==> src/rtl/hd_transfer_ctrl.sv <==
// HD <-> data memory block transfer sequencer.
// One word per REQ/STORE pair; pronto pulses once at the end.
module hd_transfer_ctrl #(
  parameter int DATA_W     = 32,
  parameter int HD_ADDR_W  = 12,
  parameter int MEM_ADDR_W = 10,
  parameter int LEN_W      = 8,
  parameter int HD_LAT     = 2
) (
  input  logic                  clock,
  input  logic                  reset,
  input  logic [1:0]            op_hd,
  input  logic [HD_ADDR_W-1:0]  hd_base,
  input  logic [MEM_ADDR_W-1:0] mem_base,
  input  logic [LEN_W-1:0]      xfer_len,
  input  logic [DATA_W-1:0]     hd_rdata,
  input  logic [DATA_W-1:0]     mem_rdata,
  output logic [HD_ADDR_W-1:0]  hd_addr,
  output logic [DATA_W-1:0]     hd_wdata,
  output logic                  hd_we,
  output logic [MEM_ADDR_W-1:0] mem_addr,
  output logic [DATA_W-1:0]     mem_wdata,
  output logic                  mem_we,
  output logic                  busy,
  output logic                  pronto,
  output logic                  err
);

  typedef enum logic [2:0] {
    IDLE, RD_REQ, RD_WAIT, RD_STORE,
    WR_REQ, WR_STORE, DONE
  } state_t;

  localparam int WW = (HD_LAT > 2) ? $clog2(HD_LAT) : 1;
  localparam logic [WW-1:0] WINIT =
    WW'((HD_LAT > 1) ? HD_LAT - 2 : 0);

  state_t                  state;
  logic [LEN_W:0]          cnt;
  logic [LEN_W:0]          cnt_nx;
  logic [LEN_W-1:0]        len_r;
  logic [HD_ADDR_W-1:0]    hbase;
  logic [MEM_ADDR_W-1:0]   mbase;
  logic [WW-1:0]           wcnt;
  logic                    last;

  assign cnt_nx = cnt + (LEN_W+1)'(1);
  assign last   = (cnt_nx == {1'b0, len_r});

  // Read data is only valid in the STORE cycle, so pass it through
  // under the registered strobe.
  assign mem_wdata = mem_we ? hd_rdata  : '0;
  assign hd_wdata  = hd_we  ? mem_rdata : '0;

  always_ff @(posedge clock) begin
    if (!reset) begin
      state    <= IDLE;
      cnt      <= '0;
      len_r    <= '0;
      hbase    <= '0;
      mbase    <= '0;
      wcnt     <= '0;
      hd_addr  <= '0;
      mem_addr <= '0;
      hd_we    <= 1'b0;
      mem_we   <= 1'b0;
      busy     <= 1'b0;
      pronto   <= 1'b0;
      err      <= 1'b0;
    end else begin
      unique case (state)
        IDLE: begin
          hd_we  <= 1'b0;
          mem_we <= 1'b0;
          pronto <= 1'b0;
          err    <= 1'b0;
          if (op_hd != 2'd0) begin
            hbase <= hd_base;
            mbase <= mem_base;
            len_r <= xfer_len;
            cnt   <= '0;
            busy  <= 1'b1;
            if (op_hd == 2'd3) begin
              state  <= DONE;
              pronto <= 1'b1;
              err    <= 1'b1;
            end else if (xfer_len == '0) begin
              state  <= DONE;
              pronto <= 1'b1;
            end else if (op_hd == 2'd1) begin
              state   <= RD_REQ;
              hd_addr <= hd_base;
            end else begin
              state    <= WR_REQ;
              mem_addr <= mem_base;
            end
          end
        end
        RD_REQ: begin
          if (HD_LAT == 1) begin
            state    <= RD_STORE;
            mem_we   <= 1'b1;
            mem_addr <= mbase + MEM_ADDR_W'(cnt);
          end else begin
            state <= RD_WAIT;
            wcnt  <= WINIT;
          end
        end
        RD_WAIT: begin
          if (wcnt == '0) begin
            state    <= RD_STORE;
            mem_we   <= 1'b1;
            mem_addr <= mbase + MEM_ADDR_W'(cnt);
          end else begin
            wcnt <= wcnt - WW'(1);
          end
        end
        RD_STORE: begin
          mem_we <= 1'b0;
          if (last) begin
            state  <= DONE;
            pronto <= 1'b1;
          end else begin
            cnt     <= cnt_nx;
            state   <= RD_REQ;
            hd_addr <= hbase + HD_ADDR_W'(cnt_nx);
          end
        end
        WR_REQ: begin
          state   <= WR_STORE;
          hd_we   <= 1'b1;
          hd_addr <= hbase + HD_ADDR_W'(cnt);
        end
        WR_STORE: begin
          hd_we <= 1'b0;
          if (last) begin
            state  <= DONE;
            pronto <= 1'b1;
          end else begin
            cnt      <= cnt_nx;
            state    <= WR_REQ;
            mem_addr <= mbase + MEM_ADDR_W'(cnt_nx);
          end
        end
        DONE: begin
          state  <= IDLE;
          pronto <= 1'b0;
          err    <= 1'b0;
          busy   <= 1'b0;
        end
        default: state <= IDLE;
      endcase
    end
  end

endmodule

==> config.mk <==
export PLATFORM = ihp-sg13g2
export DESIGN_NAME = hd_transfer_ctrl
export DESIGN_NICKNAME = d
export VERILOG_FILES = /design/src/rtl/hd_transfer_ctrl.sv
export SDC_FILE = /design/constraint.sdc
export NUM_CORES = 1
export LEC_CHECK = 0
export BUFFER_PORTS_ARGS = -buffer_cell sg13g2_buf_4
export CAP_MARGIN = 20
export CORE_UTILIZATION = 58
export CTS_CLUSTER_DIAMETER = 100
export DETAILED_ROUTE_END_ITERATION = 8
export PLACE_DENSITY_LB_ADDON = 0.1
export SYNTH_ARGS = -nofsm -noshare
export SYNTH_HDL_FRONTEND = slang
export SYNTH_SLANG_ARGS = --single-unit
==> constraint.sdc <==
create_clock -name clock -period 3.5 [get_ports clock]
set_clock_uncertainty 0.05 [all_clocks]
set_input_delay 0.7 -clock clock [delete_from_list [all_inputs] [get_ports clock]]
set_output_delay 0.7 -clock clock [all_outputs]
set_load 0.01 [all_outputs]
Word-level counts from Yosys, hierarchy flattened
Index checks and enable logic that the tools add are counted.

storage, ports and cells
  register bits after elaboration = 70
  bits in latches = 0
  memory bits (writable) = 0
  memory bits (read-only) = 0
  input bits = 98
  output and inout bits = 91
  memories = 0

cells by class
  add/subtract/negate cells = 6
  multiply operators = 0
  div/mod/pow operators = 0
  order comparisons = 0
  eq/ne operators = 19
  shifts and indexed selects = 0
  mux-type cells = 41
  bitwise logic cells = 0
  reductions and logical operators = 22

operator list
  operator               count
  $mux W32               2
  $mux W10               6
  $mux W12               5
  $pmux W12 S3           1
  $pmux W10 S3           1
  $add A12 B9 Y12        2
  $add A10 B9 Y10        2
  $mux W3                6
  $mux W9                2
  $ne A2 B2 Y1 const B   9
  $pmux W3 S6            1
  $pmux W9 S2            1
  $reduce_bool A2 Y1     6
  $pmux W1 S2            5
  $reduce_and A2 Y1      5
  $add A9 B1 Y9 const B  1
  $eq A3 B3 Y1 const B   3
  $eq A9 B8 Y1           1
  $mux W1                9
  $reduce_bool A3 Y1     3
  $logic_not A8 Y1       1
  $reduce_and A7 Y1      1
  $eq A3 B2 Y1 const B   2
  $reduce_and A6 Y1      1
  other kinds (10)       12

Depth between registers and ports, before layout
  depth after elaboration = 6
  depth in mapped cells = 16

Worst setup path before layout
No wires, ideal clock.

  path type = register to register
  start point = register state[0]
  end point = register hd_addr[11]
  library setup time = 0.119 ns
  arrival = 1.845 ns
  required time = 3.331 ns
  slack = 1.486 ns
  cell stages (with the launch flop) = 17
  buffers on the path = 4
  cells stage by stage = dfrbpq_1 > buf_8 > or2_1 > buf_2 > nor2_1 > o21ai_1 > a21o_1 > buf_1 > a21oi_2 > nor4_1 > nor3_1 > a22oi_1 > buf_1 > nand4_1 > and3_2 > mux2_1 > a21o_1

on the way
  word-level cells in the longest chain between the ends = 3
  elaborated cells on any way between the ends = 11

ends and longest elaborated chain
  what                                                                        RTL line  text
  from (decl)                                                                 38        state_t state;
  from (signal assigned)                                                      57        state <= IDLE;
  from (signal assigned)                                                      84        state <= DONE;
  from (signal assigned)                                                      88        state <= DONE;
  $eq A3 B2 Y1, or another cell as far along                                  71        unique case (state)
  $ne A2 B2 Y1 (no source line) / $reduce_bool A3 Y1 (equally long branches)  -
  $reduce_and A6 Y1 (no source line)                                          -
  to (signal assigned)                                                        92        hd_addr <= hd_base;
  to (signal assigned)                                                        126       hd_addr <= hbase + HD_ADDR_W'(cnt_nx);
  to (signal assigned)                                                        132       hd_addr <= hbase + HD_ADDR_W'(cnt);
  to (decl)                                                                   18        output logic [HD_ADDR_W-1:0] hd_addr,

Parallel ways exist; a longest one is shown, timed or not.
A chain may end at the register's enable or synchronous reset.

Worst setup path after layout
  start point = register cnt[2]
  end point = register hd_addr[11]

on the way
  word-level cells in the longest chain between the ends = 4
  elaborated cells on any way between the ends = 8

ends and longest elaborated chain
  what                                                      RTL line  text
  from (decl)                                               39        logic [LEN_W:0] cnt;
  from (signal assigned)                                    124       cnt <= cnt_nx;
  from (signal assigned)                                    140       cnt <= cnt_nx;
  $add A9 B1 Y9                                             47        assign cnt_nx = cnt + (LEN_W+1)'(1);
  $add A12 B9 Y12 / $eq A9 B8 Y1 (equally long branches)    126, 48
  $mux W12 / $ne A2 B2 Y1 (equally long branches)           -
  $pmux W12 S3 / $reduce_and A6 Y1 (equally long branches)  -

Parallel ways exist; a longest one is shown, timed or not. The select of a mux whose other input is x is not followed.

==> results_dict.tcl <==
set metrics [dict create \
    grt_overflow 0 \
    synth_compound_area_share_pct 13.1 \
    syn_avg_cell_area_um2 13.7 \
    p_int_mw 1.92 \
    root_buffer "buf_4" \
    cts_buffers 17 \
    dp_cells 947 \
    p_seq_share_pct 49.2 \
    cp-start-kind "register" \
    drv_fanout 1 \
    slew_headroom_pct 84.0 \
    violations "fanout limit" \
    synth_mux_area_share_pct 7.49 \
    path_max_fanout 8 \
    worst-endpoint-arrival_ns 2.97 \
    status "finished, violations left" \
    track_usage_pct 12.8 \
    clk_path_buf_depth 2 \
    hold_viol 0 \
    coreArea_um2 16000 \
    taps 0 \
    initial_core_util_pct 60.4 \
    final_antenna_net_count 0 \
    post_synth_instance_area_um2 9690 \
    pwr-share-comb_pct 27.7 \
    clk_pin_slew_ns 0.04 \
    cap_viol_max_count 0 \
    place.port_buffers 188 \
    post-route-period-util_pct 80.0 \
    area_delta_synth_final_pct 35.7 \
    die_h_um 164 \
    cts_setup_buffers 0 \
    avgViaCountPerCell 5.94 \
    dieArea_um2 27000 \
    critPathRequiredTime_ns 3.67 \
    max_freq_mhz 357 \
    antenna_cells 0 \
    cp-end-kind "register" \
    p_switching_mw 0.658 \
    clkPwrFrac_pct 23.1 \
    path_class "register to register" \
    via_count 5787 \
    numClockSinks 69 \
    leakage_nw 292 \
    synth_xor_area_share_pct 7.49 \
    synth-simple-area-share_pct 29.8 \
    clk_latency_ns 0.33 \
    grt_pass1_vias 5474 \
    hp-start "mem_addr[8]$_SDFFE_PN0P_" \
    nFillCells 633 \
    reg2regPathDepth 13 \
    ioPinCount 189 \
    yosys_warnings 1 \
    synth_ff_type "dfrbpq_1" \
    drt_iter0_drc 546 \
    tightest_slew_ns 0.401 \
    fin_util_pct 82.0 \
    synth_cell_types 37 \
    hold_depth 2 \
    drc 0 \
    wl_um 25800 \
    setup_violations 0 \
    hp-class "register to register" \
    cts_resized 0 \
    hpwl_um 21300 \
    htreeDepth 4 \
    reg2reg_to "hd_addr[11]$_SDFFE_PN0P_" \
    synth_comb_area_leader "simple AND/OR/NAND/NOR gates" \
    wl_per_cell_um 26.5 \
    drv_slew 0 \
    antenna_found_initial 0 \
    fin_cells 975 \
    p_per_area_nw_per_um2 196 \
    grt_max_degree 17 \
    setup_tns_ns 0 \
    synth_seq_cells 69 \
    period_needed_ns 2.80 \
    switching_share_pct 25.5 \
    holdPathEnd "mem_addr[8]$_SDFFE_PN0P_" \
    nNetsFinal 1064 \
    syn_inst 705 \
    die_w_um 164 \
    cts_tree "built" \
    drt_pass1_iterations 5 \
    gp_congestion 0.577 \
    rr_startpoint "cnt[2]$_SDFFE_PN0P_" \
    vdd_drop_max_mv 7.29 \
    grt_pass1_wl_um 39100 \
    ys_seq_area_share_pct 34.9 \
    row_count 33 \
    rsz0062_at_grt "false" \
    r2r_slack_ns 0.70 \
    drive_above_1_share_pct 22.7 \
    hold_buffers 0 \
    total_power_mw 2.58 \
]
[Yosys cell counts, types with 5 or more instances]
master	instances	share of area, %
xnor2_1	39	5.8
nand2b_1	12	1.1
buf_2	7	0.66
nor3_1	24	2.2
buf_8	5	1.2
mux2_1	40	7.5
nor2b_1	5	0.47
a221oi_1	6	0.90
xor2_1	11	1.6
a21o_1	9	1.2
nor2_1	60	4.5
a21oi_1	60	5.6
nand4_1	13	1.5
nand2_1	58	4.3
nor4_1	8	0.90
nand3_1	17	1.6
or2_1	5	0.47
and2_1	103	9.6
o21ai_1	48	4.5
dfrbpq_1	69	35
inv_1	27	1.5
buf_1	45	3.4
[cell usage in the layout, fill, tap and decap left out]
| cell | instances |
|---|---|
| nor2_1 | 60 |
| or2_1 | 5 |
| a221oi_1 | 6 |
| nor4_2 | 1 |
| xnor2_1 | 39 |
| nand2b_1 | 12 |
| or3_1 | 2 |
| dfrbpq_1 | 69 |
| buf_4 | 189 |
| o21ai_1 | 48 |
| nand3_1 | 17 |
| and3_1 | 2 |
| inv_1 | 38 |
| tiehi | 69 |
| nor3_1 | 24 |
| xor2_1 | 11 |
| nor2b_1 | 5 |
| a21oi_1 | 60 |
| nand2_1 | 58 |
| a22oi_1 | 4 |
| nor2_2 | 4 |
| nor3_2 | 3 |
| nor2b_2 | 1 |
| and2_1 | 103 |
| a21o_1 | 9 |
| buf_1 | 45 |
| buf_8 | 16 |
| nor4_1 | 8 |
| and4_1 | 3 |
| nand3b_1 | 4 |
| nand4_1 | 13 |
| a21oi_2 | 3 |
| and3_2 | 1 |
| mux2_1 | 40 |
| nand2_2 | 1 |
| inv_2 | 2 |
[cells by family after synthesis]
| kind of cell | count (synthesis) |
|---|---|
| XOR/XNOR | 50 |
| buffers and inverters | 88 |
| AO/OA/AOI/OAI | 130 |
| AND/OR/NAND/NOR | 327 |
| multiplexers | 40 |
| flip-flops | 69 |
| other | 1 |
[critical path, cell delays in order, from the launching register on]
cell,delay (ns)
dfrbpq_1,0.27
buf_1,0.21
nand4_1,0.38
nor2_2,0.23
nand2_1,0.11
xnor2_1,0.18
nand2_1,0.14
nor3_2,0.13
nor4_1,0.10
nor4_2,0.33
nand4_1,0.18
and3_2,0.15
mux2_1,0.12
a21o_1,0.10
[worst max path at each step]
| stage | from | endpoint | slack (ns) | depth (start not counted) |
|---|---|---|---|---|
| 5_1_grt | cnt[2]$_SDFFE_PN0P_ | hd_addr[11]$_SDFFE_PN0P_ | 0.50 | 13 |
| 3_5_place_dp | cnt[2]$_SDFFE_PN0P_ | hd_addr[11]$_SDFFE_PN0P_ | 0.79 | 13 |
| 6_report | cnt[2]$_SDFFE_PN0P_ | hd_addr[11]$_SDFFE_PN0P_ | 0.70 | 13 |
| 3_3_place_gp | cnt[2]$_SDFFE_PN0P_ | hd_addr[11]$_SDFFE_PN0P_ | 1.0 | 13 |
| 4_1_cts | cnt[0]$_SDFFE_PN0P_ | hd_addr[11]$_SDFFE_PN0P_ | 0.77 | 13 |
| 2_1_floorplan | state[0]$_SDFFE_PN0P_ | hd_addr[11]$_SDFFE_PN0P_ | 1.49 | 16 |
[registers in the layout (all words and copies together) (netlist names)]
name      flops
hbase        12
hd_addr      12
mbase        10
mem_addr     10
cnt           9
len_r         8
state         3
busy          1
err           1
hd_we         1
mem_we        1
pronto        1
[routing by layer]
layer | global-route usage, % | routed length (µm) | up-vias
Metal1 | - | - | 2871
Metal2 | 33.7 | 13200 | 2611
Metal3 | 19.0 | 11000 | 293
Metal4 | 0.203 | 1500 | 12
Metal5 | 0 | 95 | -
[per-stage QoR]
| step | hold WS [ns] | setup WS (ns) | cell area (µm²) |
|---|---|---|---|
| finish | 0.244 | 0.699 | 13200 |
| global route | 0.264 | 0.498 | 13200 |
| CTS | 0.248 | 0.768 | 13200 |
| detailed placement | 0.237 | 0.787 | 12700 |
| global placement | 0.233 | 0.998 | 12700 |
| floorplan | 0.242 | 1.49 | 10200 |
[power by group through the flow]
stage,combinational (mW),clock [mW],sequential (mW)
detailed placement,0.699,0,1.28
global route,0.776,0.644,1.28
finish,0.715,0.596,1.27
floorplan,0.438,0,1.26
global placement,0.677,0,1.28
CTS,0.708,0.607,1.27
[final cells by class]
class / instances / area [µm²] / share of cell area (%)
timing repair buffer: 233 / 3060 / 23.2
multi-input combinational: 547 / 5610 / 42.6
sequential: 69 / 3380 / 25.7
clock inverter: 11 / 59.9 / 0.455
tie: 69 / 501 / 3.81
inverter: 29 / 161 / 1.23
clock buffer: 17 / 392 / 2.98
No activity file was read; power rests on OpenSTA's default activity.
